==> src/rtl/fetch_unit.sv <==
// fetch_unit -- instruction fetch front end with an in-order instruction queue.
//
// Issues word-aligned fetch requests from fetch_pc, allocates a queue slot per
// granted request and fills slots in order as responses return. Decode pops
// the head with a valid/ready handshake. A redirect (or reset) flushes the
// queue and retargets fetch; responses to requests already in flight at that
// moment are discarded by a drop counter instead of being written.
//
// Ports
//   clk, rst          clock, synchronous active-high reset
//   redirect          flush and refetch from redirect_pc (word aligned)
//   imem_req/addr     fetch request and byte address
//   imem_gnt          memory accepted the request this cycle
//   imem_rvalid/rdata in-order response
//   instr_valid/instr/instr_pc  queue head towards decode
//   instr_ready       decode consumes the head
module fetch_unit #(
   parameter int          DEPTH    = 4,
   parameter logic [31:0] RESET_PC = 32'h0000_0000
) (
   input  logic        clk,
   input  logic        rst,
   input  logic        redirect,
   input  logic [31:0] redirect_pc,
   output logic        imem_req,
   output logic [31:0] imem_addr,
   input  logic        imem_gnt,
   input  logic        imem_rvalid,
   input  logic [31:0] imem_rdata,
   output logic        instr_valid,
   output logic [31:0] instr,
   output logic [31:0] instr_pc,
   input  logic        instr_ready
);

   localparam int AW = $clog2(DEPTH);
   localparam int CW = $clog2(DEPTH) + 1;       // counts 0..DEPTH
   localparam int DW = $clog2(2 * DEPTH) + 1;   // drop counter

   typedef struct packed {
      logic [31:0] pc;
      logic [31:0] word;
   } slot_t;

   slot_t [DEPTH-1:0] slot_q, slot_d;
   logic [AW-1:0]     head_q, head_d;
   logic [CW-1:0]     occ_q, occ_d;       // allocated slots, filled or not
   logic [CW-1:0]     nfill_q, nfill_d;   // filled slots, contiguous from head
   logic [DW-1:0]     drop_q, drop_d;
   logic [31:0]       pc_q, pc_d;

   logic              grant, drop_hit, fill, pop;
   logic [AW-1:0]     tail_idx, fill_idx;
   logic [CW-1:0]     unfilled;

   // Request decision uses pre-edge occupancy, so a pop does not free a slot
   // for a request in the same cycle.
   assign imem_req    = !rst && !redirect && (occ_q < CW'(DEPTH));
   assign imem_addr   = pc_q;
   assign grant       = imem_req && imem_gnt;

   // Older (dropped) requests always return before newer ones.
   assign drop_hit    = imem_rvalid && (drop_q != '0);
   assign fill        = imem_rvalid && (drop_q == '0);

   assign instr_valid = (nfill_q != '0);
   assign instr       = instr_valid ? slot_q[head_q].word : 32'h0;
   assign instr_pc    = instr_valid ? slot_q[head_q].pc   : 32'h0;
   assign pop         = instr_valid && instr_ready;

   // Slot index arithmetic wraps naturally because DEPTH is a power of two.
   assign tail_idx    = head_q + occ_q[AW-1:0];
   assign fill_idx    = head_q + nfill_q[AW-1:0];
   assign unfilled    = occ_q - nfill_q;

   always_comb begin
      slot_d  = slot_q;
      head_d  = head_q + AW'(pop);
      occ_d   = occ_q + CW'(grant) - CW'(pop);
      nfill_d = nfill_q + CW'(fill) - CW'(pop);
      drop_d  = drop_q - DW'(drop_hit);
      pc_d    = grant ? pc_q + 32'd4 : pc_q;

      if (grant) slot_d[tail_idx].pc  = pc_q;
      if (fill)  slot_d[fill_idx].word = imem_rdata;

      // Flush: every granted request whose response is not back yet, minus
      // one returning this very cycle, must be discarded when it arrives.
      // Reset does the same since memory keeps answering across our reset.
      if (rst || redirect) begin
         drop_d  = drop_q - DW'(drop_hit) + DW'(unfilled) - DW'(fill);
         head_d  = '0;
         occ_d   = '0;
         nfill_d = '0;
         pc_d    = {redirect_pc[31:2], 2'b00};
      end
   end

   always_ff @(posedge clk) begin
      slot_q <= slot_d;
      drop_q <= drop_d;
      if (rst) begin
         pc_q    <= RESET_PC;
         head_q  <= '0;
         occ_q   <= '0;
         nfill_q <= '0;
      end else begin
         pc_q    <= pc_d;
         head_q  <= head_d;
         occ_q   <= occ_d;
         nfill_q <= nfill_d;
      end
   end

endmodule
==> config.mk <==
export PLATFORM = ihp-sg13g2
export DESIGN_NAME = fetch_unit
export DESIGN_NICKNAME = d
export VERILOG_FILES = /design/src/rtl/fetch_unit.sv
export SDC_FILE = /design/constraint.sdc
export NUM_CORES = 1
export LEC_CHECK = 0
export BUFFER_PORTS_ARGS = -buffer_cell sg13g2_buf_2
export CAP_MARGIN = 20
export CORE_ASPECT_RATIO = 1.2
export CORE_MARGIN = 20
export CORE_UTILIZATION = 43
export DETAILED_ROUTE_END_ITERATION = 8
export PLACE_DENSITY_LB_ADDON = 0.08
export SLEW_MARGIN = 20
export SYNTH_ARGS = -nofsm -noshare
export SYNTH_HDL_FRONTEND = slang
export SYNTH_SLANG_ARGS = --single-unit
==> constraint.sdc <==
create_clock -name clk -period 1.3 [get_ports clk]
set_input_delay 0.26 -clock clk [delete_from_list [all_inputs] [get_ports clk]]
set_output_delay 0.26 -clock clk [all_outputs]
set_load 0.01 [all_outputs]
==> metrics.md, run 1 <==
| Metric | Value |
|---|---|
| Status | complete, but fails checks |
| Failing checks | setup timing |
| Hold Buf Count CTS | 0 |
| Metal4 Use GR | 0% |
| Tot Pwr | 24.0 mW |
| Yosys cell types | 34 |
| Die height | 307 µm |
| CTS H-tree depth | 3 |
| Worst path max stage delay | 250 ps |
| P&R area growth vs syn | 32.1% |
| Worst EP required | 1040 ps |
| Clock Tree Buf Depth | 3 |
| Worst-path clk slew | 30 ps |
| Wire per inst | 28.4 µm |
| Post-layout min period | 1440 ps |
| Final setup margin | -137 ps |
| Top_reg_cell synth | dfrbpq_1 |
| Fillcell total | 3,031 |
| Hold Crit Class | input port to flip-flop |
| IO Pins | 168 |
| Final ANT Viol Nets | 0 |
| Hold Violations, Final | 0 |
| RePlAce Congestion | 0.524 |
| CTS sink cnt | 290 |
| Remaining DRCs | 0 |
| Final period utilization | 111% |
| Core Util, Final | 57.6% |
| Largest family of logic cells by synthesized area | multiplexers |
| Final hold slack | 120 ps |
| Max Fanout on Critical Path | 7 |
| Fmax | 0.696 GHz |
| Clock Tree Root | buf_8 |
| Initial core utilization | 43.6% |
| Most common cell on crit path | buf_8 |
| Remaining global-route overflow | 0 |
| Synthesized area per cell | 23.9 µm² |
| Headroom to the max-slew limit | 91.1% |
| Largest area contributor in the netlist | dfrbpq_1 |
| CP Launch Type | flip-flop |
| Post-synthesis sequential area ratio | 55.4% |
| GR Util Metal3 | 12.7% |
| Post-synthesis simple-gate area fraction | 8.20% |
| Metal2 Use GR | 19.3% |
| Initial antenna violation count | 0 |
| Vias | 9,099 |
| Nets@finish | 1,764 |
| Synth top area cells | dfrbpq_1 55%, mux2_1 17%, mux4_1 9.2% |
| Worst setup path class | flip-flop to output port |
| IO buf count | 161 |
| LEAKAGE | 1820 nW |
| Worst skew pair latency | 310 ps |
| Global route hottest layer | Metal2 |
| Mapped cell area | 0.0256 mm² |
| DR vias/cell | 5.36 |
| WP data arrival | 1180 ps |
| Slew Limit Fails | 0 |
| Final setup fails | 63 |
| Row cnt | 70 |
| Drt pass-1 iters | 4 |
| First-pass GRT wire length | 73,200 µm |
| Synth Warn # | 1 |
| Commonest cells post-synth | 290 x dfrbpq_1, 246 x mux2_1, 74 x and2_1, 62 x mux4_1, 50 x buf_2 |
| Top-area cell type share of the netlist area | 55.4% |
| Antenna diode count | 0 |
| Post-synthesis compound-gate area fraction | 2.73% |
| Top-count cell post-synth | dfrbpq_1 |
| Skew final | 10.1 ps |
| Cells after Synth | 1,073 |
| Slew @ Worst Pin | 222 ps |
| TritonCTS buffer count | 46 |
| Max-fanout violation count | 0 |
| DP HPWL | 36,300 µm |
| Core area | 0.0588 mm² |
| TAP cells | 0 |
| Peak VDD IR | 12.4 mV |
| Total track usage | 7.83% |
| Pwr dens | 709 mW/mm² |
| Multiplexer share of the synthesized area | 26.6% |
| Slowest-stage cell, CP | mux4_1 |
| Largest net degree at the start of global routing | 9 |
| CTS tree | built |
| RSZ-0062 raised after global routing | yes |
| Die width | 263 µm |
| Routed WL | 48,200 µm |
| Xor and xnor area share after synthesis | 2.55% |
| Critical Path End Type | output port |
| Max_cap viols | 0 |
| Die area | 0.0808 mm² |
| Critical path cell sequence | buf_8, buf_8, mux4_1, and2_1, buf_2 |
| Yosys reg bits | 290 |
| Share of cells above drive strength 1 | 22.4% |
| Vias in the first global route | 10,200 |
| Iter 0 DRT Violations | 304 |
power breakdown:
part | switching (mW) | internal, mW
logic | 0.965 | 1.53
registers | 0.310 | 13.5
clock network | 2.66 | 5.07
total | 3.94 | 20.1
registers in the layout, indices dropped and copies added (netlist names):
name and cells:
nfill_q 3, imem_addr 30, drop_q 4, head_q 2, slot_q 248, occ_q 3
routing by layer:
layer   routed length (µm)  share of wire [%]
Metal2               26400                 55
Metal5                   0                  0
Metal3               21400                 44
Metal4                 418               0.87
path summary, 6_finish.rpt:
kind,from,to,slack (ps),cells past startpoint
min,redirect_pc[31],imem_addr[31]$_SDFFE_PP0P_,120,3
min reg2reg,slot_q[100]$_DFFE_PP_,slot_q[100]$_DFFE_PP_,280,2
max reg2reg,nfill_q[0]$_SDFF_PP0_,drop_q[3]$_DFF_P_,-10,8
max,head_q[0]$_SDFF_PP0_,instr_pc[11],-140,5
what timing repair did:
action                     4_1_cts  5_1_grt
gates cloned                     0        0
setup buffers                   22       27
resized for setup               74       61
setup endpoints to repair      204      281
pin swaps                       35       53
worst max-delay path, delay by kind of cell (launching register included):
kind | cells | cell delay (ps)
buffers and inverters | 3 | 290
flip-flops | 1 | 230
multiplexers | 1 | 250
AND/OR/NAND/NOR | 1 | 90
kinds of logic after synthesis:
| group | after synthesis |
|---|---|
| multiplexers | 308 |
| flip-flops | 290 |
| AND/OR/NAND/NOR | 236 |
| buffers and inverters | 121 |
| AO/OA/AOI/OAI | 71 |
| XOR/XNOR | 45 |
| other | 2 |
through the flow:
step                setup WS [ps]  TNS, ps  cells  area, µm²
CTS                          -188    -9400   1670      33200
global placement             -184   -17060   1601      30400
finish                       -137    -5990   1696      33800
detailed placement           -206   -20440   1601      30400
floorplan                   -56.4    -3210   1365      27800
global route                 -238   -15570   1696      33800
cell usage in the layout (no fill, tap or decap), drive strengths merged:
master / synthesis / routed
buf: 111 / 442
tiehi: 1 / 290
dfrbpq: 290 / 290
mux2: 246 / 246
and2: 74 / 74
mux4: 62 / 62
nand2: 51 / 51
nor2: 34 / 34
a21oi: 33 / 33
o21ai: 27 / 27
xnor2: 24 / 24
xor2: 21 / 21
nand3: 20 / 20
nor3: 14 / 14
inv: 10 / 10
nand2b: 9 / 9
nand4: 7 / 7
and3: 5 / 5
and4: 5 / 5
nor4: 5 / 5
a22oi: 4 / 4
a221oi: 4 / 4
tielo: 1 / 4
or3: 4 / 4
nor2b: 3 / 3
a21o: 3 / 3
nand3b: 3 / 3
or2: 2 / 2
final cells by class:
cell class / count / area [µm²] / share of cell area (%)
Sequential cell: 290 / 14200 / 42.1
Multi-Input combinational cell: 660 / 10400 / 30.7
Timing Repair Buffer: 392 / 4960 / 14.6
Tie cell: 294 / 2130 / 6.30
Clock buffer: 50 / 2070 / 6.12
Inverter: 10 / 54.4 / 0.161
(Power assumes the default switching activity.)
==> inputs of run 2 (changes only) <==
BUFFER_PORTS_ARGS = -buffer_cell sg13g2_buf_4   (was -buffer_cell sg13g2_buf_2)
CORE_ASPECT_RATIO = 0.7   (was 1.2)
PLACE_DENSITY_LB_ADDON = 0.05   (was 0.08)
==> metrics.md, run 2 (same netlist as run 1, synthesis figures left out) <==
| Metric | Value |
|---|---|
| Vias in the first global route | 10,300 |
| RePlAce Congestion | 0.523 |
| Critical Path End Type | output port |
| Remaining DRCs | 0 |
| Metal2 wire length | 25,300 µm |
| Die width | 332 µm |
| Pre-CTS WS | -122 ps |
| IO Pins | 168 |
| Logic pwr share | 10.5% |
| Core Util, Final | 59.8% |
| Die area | 0.0810 mm² |
| Hold Violations, Final | 0 |
| Final period utilization | 110% |
| Largest net degree at the start of global routing | 9 |
| Slew @ Worst Pin | 233 ps |
| Headroom to the max-slew limit | 90.7% |
| First-pass GRT wire length | 74,400 µm |
| Worst setup path class | flip-flop to output port |
| Max reg flops | 248 |
| Final setup margin | -129 ps |
| Final ANT Viol Nets | 0 |
| Int Pwr | 20.7 mW |
| Initial core utilization | 43.9% |
| Min-delay src | redirect_pc[18] |
| Vias | 9,121 |
| Most frequent cells in the layout | 290 x tiehi, 275 x dfrbpq_1, 246 x mux2_1 |
| CP Launch Type | flip-flop |
| DP HPWL | 37,600 µm |
| Worst-path clk slew | 30 ps |
| Core area | 0.0584 mm² |
| Hold Crit Class | input port to flip-flop |
| Total track usage | 7.89% |
| Switching Share | 16.5% |
| IO buf count | 161 |
| Final hold slack | 163 ps |
| DR WL Metal3 | 23,400 µm |
| RSZ-0062 raised after global routing | yes |
| Antenna diode count | 0 |
| Initial antenna violation count | 0 |
| Wire per inst | 28.6 µm |
| Net Switching | 4.07 mW |
| Largest register by flop count | slot_q |
| Worst skew pair latency | 270 ps |
| Pwr dens | 709 mW/mm² |
| Iter 0 DRT Violations | 317 |
| CTS tree | built |
| Worst R2R Start | nfill_q[1]$_SDFF_PP0_ |
| Placed cells | 1,622 |
| TAP cells | 0 |
| Failing checks | setup timing |
| Post-route design area | 0.0349 mm² |
| Peak VDD IR | 9.65 mV |
| LEAKAGE | 1770 nW |
| Final setup fails | 63 |
| Slew Limit Fails | 0 |
| Routed WL | 48,800 µm |
| Remaining global-route overflow | 0 |
| P&R area growth vs syn | 36.1% |
| Hold Buf Count CTS | 0 |
| Worst Setup SP | head_q[0]$_SDFF_PP0_ |
| Nets@finish | 1,774 |
| Max_cap viols | 0 |
| Row cnt | 53 |
| Post-placement cell area | 0.0315 mm² |
| WP data arrival | 1170 ps |
| CTS H-tree depth | 3 |
| Clock Tree Buf Depth | 3 |
| CTS sink cnt | 290 |
| Skew final | 7.73 ps |
| Setup TNS | -4120 ps |
| Drt pass-1 iters | 4 |
| TritonCTS buffer count | 46 |
| DR vias/cell | 5.35 |
| Share of cells above drive strength 1 | 21.9% |
| Fmax | 0.700 GHz |
| Clock share of power | 33.8% |
| Commonest non-fill, non-tap cell in the layout | tiehi |
| Max-fanout violation count | 0 |
| Final Non-Filler Cells | 1,706 |
| Tot Pwr | 24.7 mW |
| Worst EP required | 1040 ps |
| Reg power frac | 55.7% |
| Metal4 wire length | 68 µm |
| Status | complete, but fails checks |
| Post-layout min period | 1430 ps |
| Fillcell total | 2,826 |
| Die height | 244 µm |
| Clock Tree Root | buf_16 |
| Max Fanout on Critical Path | 8 |
## run 2: cell types whose count changed in the layout (fill, tap and decap cells not counted), sizes merged
cell  previous run  this run
buf            442       452
## run 2: power by group through the flow
stage	Clock, mW	Sequential [mW]	Combinational, mW
floorplan	0	13.8	1.74
global placement	0	13.9	2.48
detailed placement	0	13.9	2.50
CTS	8.45	13.8	2.57
global route	8.78	13.9	2.84
finish	8.37	13.8	2.59
## run 2: timing repair
action                     4_1_cts  5_1_grt
pin swaps                       16       40
setup endpoints to repair      133      307
gates resized for setup         50       65
setup buffers                   10       25
## run 2: area by class of cell
| cell class | count | area (µm²) | share of cell area, % |
|---|---|---|---|
| clock buffer | 50 | 2270 | 6.50 |
| timing repair buffer | 402 | 5820 | 16.7 |
| inverter | 10 | 54.4 | 0.156 |
| sequential | 290 | 14200 | 40.8 |
| tie | 294 | 2130 | 6.12 |
| multi-input combinational | 660 | 10400 | 29.7 |
## run 2: critical path: stages, from the launching register on
cell      delay [ps]
dfrbpq_2         220
buf_4            140
buf_8            120
mux4_1           250
and2_1            90
buf_4             80
## run 2: final timing paths
kind	endpoint	slack (ps)	depth (start not counted)
worst max-delay path	instr[0]	-130	5
worst min-delay path	imem_addr[18]$_SDFFE_PP0P_	160	3
worst max register to register	drop_q[3]$_DFF_P_	-20	8
worst min register to register	slot_q[251]$_DFFE_PP_	280	2
## run 2: layer usage
metal	vias to the layer above	track usage, %	part of all wire [%]
Metal4	0	0.0269	0.14
Metal3	26	14.1	48
Metal1	5073	-	-
Metal5	-	0	0
Metal2	4022	17.9	52
==> inputs of run 3 (changes only) <==
PLACE_DENSITY = 0.66   (was unset)
PLACE_DENSITY_LB_ADDON = unset   (was 0.05)
==> metrics.md, run 3 (same netlist as run 1, synthesis figures left out) <==
| Metric | Value |
|---|---|
| Logic pwr share | 10.4% |
| Core Util, Final | 59.7% |
| Drt pass-1 iters | 6 |
| Core area | 0.0584 mm² |
| Final period utilization | 109% |
| Post-placement cell area | 0.0315 mm² |
| Max Fanout on Critical Path | 6 |
| Antenna diode count | 0 |
| Iter 0 DRT Violations | 289 |
| Routed WL | 48,300 µm |
| Vias | 9,220 |
| WP buf/inv | 3 |
| TritonCTS buffer count | 46 |
| Initial core utilization | 43.9% |
| Worst path max stage delay | 270 ps |
| Post-route design area | 0.0348 mm² |
| Hold Buf Count CTS | 0 |
| DP HPWL | 36,800 µm |
| Placed cells | 1,619 |
| RSZ-0062 raised after global routing | yes |
| Final setup fails | 62 |
| Die height | 244 µm |
| Vias in the first global route | 10,300 |
| Critical Path End Type | output port |
| Tot Pwr | 24.7 mW |
| Fmax | 0.704 GHz |
| Worst EP required | 1040 ps |
| Metal2 wire length | 25,400 µm |
| Metal4 wire length | 313 µm |
| LEAKAGE | 1780 nW |
| Die area | 0.0810 mm² |
| Slowest-stage cell, CP | dfrbpq_2 |
| First-pass GRT wire length | 74,100 µm |
| Clock Tree Root | buf_16 |
| Failing checks | setup timing |
| DR WL Metal3 | 22,600 µm |
| WP data arrival | 1160 ps |
| CTS tree | built |
| Fillcell total | 2,798 |
| CTS H-tree depth | 3 |
| Remaining DRCs | 0 |
| Clock share of power | 33.8% |
| Critical path's top delay family | buffers and inverters |
| CTS sink cnt | 290 |
| Pwr dens | 709 mW/mm² |
| Row cnt | 53 |
| Status | complete, but fails checks |
| Remaining global-route overflow | 0 |
| Most frequent cells in the layout | 290 x tiehi, 275 x dfrbpq_1, 246 x mux2_1 |
| Max_cap viols | 0 |
| Net Switching | 4.02 mW |
| Largest net degree at the start of global routing | 9 |
| Setup TNS | -5680 ps |
| Share of cells above drive strength 1 | 21.9% |
| Initial antenna violation count | 0 |
| Max reg flops | 248 |
| CP Launch Type | flip-flop |
| Post-layout min period | 1420 ps |
| Hold Violations, Final | 0 |
| Seq. cell area | 0.0142 mm² |
| Nets@finish | 1,765 |
| Final ANT Viol Nets | 0 |
| Clock Tree Buf Depth | 3 |
| Die width | 332 µm |
| IO Pins | 168 |
| Critical path cell sequence | buf_8, buf_16, mux4_1, and2_2, buf_4 |
| Largest register by flop count | slot_q |
| Total track usage | 7.79% |
| Final hold slack | 166 ps |
| Worst-path clk slew | 20 ps |
| Worst setup path class | flip-flop to output port |
| Skew final | 6.32 ps |
| IO buf count | 161 |
| Worst skew pair latency | 260 ps |
| Final setup margin | -120 ps |
| Slew @ Worst Pin | 219 ps |
| Wire per inst | 28.5 µm |
| Commonest non-fill, non-tap cell in the layout | tiehi |
| Slew Limit Fails | 0 |
| TAP cells | 0 |
| DR vias/cell | 5.43 |
| Peak VDD IR | 13.3 mV |
| P&R area growth vs syn | 35.9% |
| Int Pwr | 20.7 mW |
| Reg power frac | 55.9% |
| Final Non-Filler Cells | 1,697 |
| Max-fanout violation count | 0 |
| Headroom to the max-slew limit | 91.3% |
| Footprint of the multi-input gates | 0.0104 mm² |
| RePlAce Congestion | 0.515 |
| Switching Share | 16.3% |
| Hold Crit Class | input port to flip-flop |
| Pre-CTS WS | -137 ps |
-- run 3: cell count changes in the layout (fill, tap and decap cells not counted), moves of 2 or more --
| cell | before | now |
|---|---|---|
| and3_2 | 3 | 1 |
| and2_1 | 72 | 70 |
| and3_1 | 2 | 4 |
| buf_1 | 121 | 115 |
| buf_2 | 31 | 29 |
| buf_8 | 53 | 51 |
| and2_2 | 2 | 4 |
-- run 3: repair_timing --
action	in CTS	in global routing
pin swaps	58	33
gates resized for setup	56	53
setup buffers	17	12
setup endpoints to repair	129	317
cloned	0	0
-- run 3: final timing paths --
kind                              start  slack [ps]                         end  cells after the start
setup / recovery   head_q[0]$_SDFF_PP0_        -120                    instr[2]                      5
hold / removal          redirect_pc[13]         170  imem_addr[13]$_SDFFE_PP0P_                      3
setup reg to reg  nfill_q[1]$_SDFF_PP0_          10           drop_q[3]$_DFF_P_                      9
hold reg to reg   slot_q[123]$_DFFE_PP_         290       slot_q[123]$_DFFE_PP_                      2
-- run 3: power groups by stage --
stage                     Clock, mW  Combinational, mW  Sequential (mW)
after floorplan                   0               1.74             13.8
after global placement            0               2.44             13.9
after detailed placement          0               2.48             13.9
after CTS                      8.42               2.54             13.8
after global routing           8.73               2.80             13.9
final                          8.33               2.56             13.8
-- run 3: metal layers --
| metal | track usage [%] | part of all wire, % | vias up |
|---|---|---|---|
| Metal1 | - | - | 5051 |
| Metal2 | 18.2 | 52 | 4109 |
| Metal3 | 13.5 | 47 | 58 |
| Metal4 | 0 | 0.65 | 2 |
| Metal5 | 0 | 0.052 | - |
-- run 3: worst reg2reg max path, stage by stage (launching register included) --
cell	delay (ps)
dfrbpq_2	190
buf_8	80
buf_1	70
nand2b_1	60
a21oi_1	100
xnor2_1	180
buf_1	150
a21o_1	130
a22oi_1	60
or3_1	160
-- run 3: layout make-up --
type | instances | area share [%]
multi-input cells | 660 | 29.8
flip-flops and latches | 290 | 40.9
clock buffers | 50 | 6.51
inverters | 10 | 0.156
tie cells | 294 | 6.13
repair buffers | 393 | 16.5
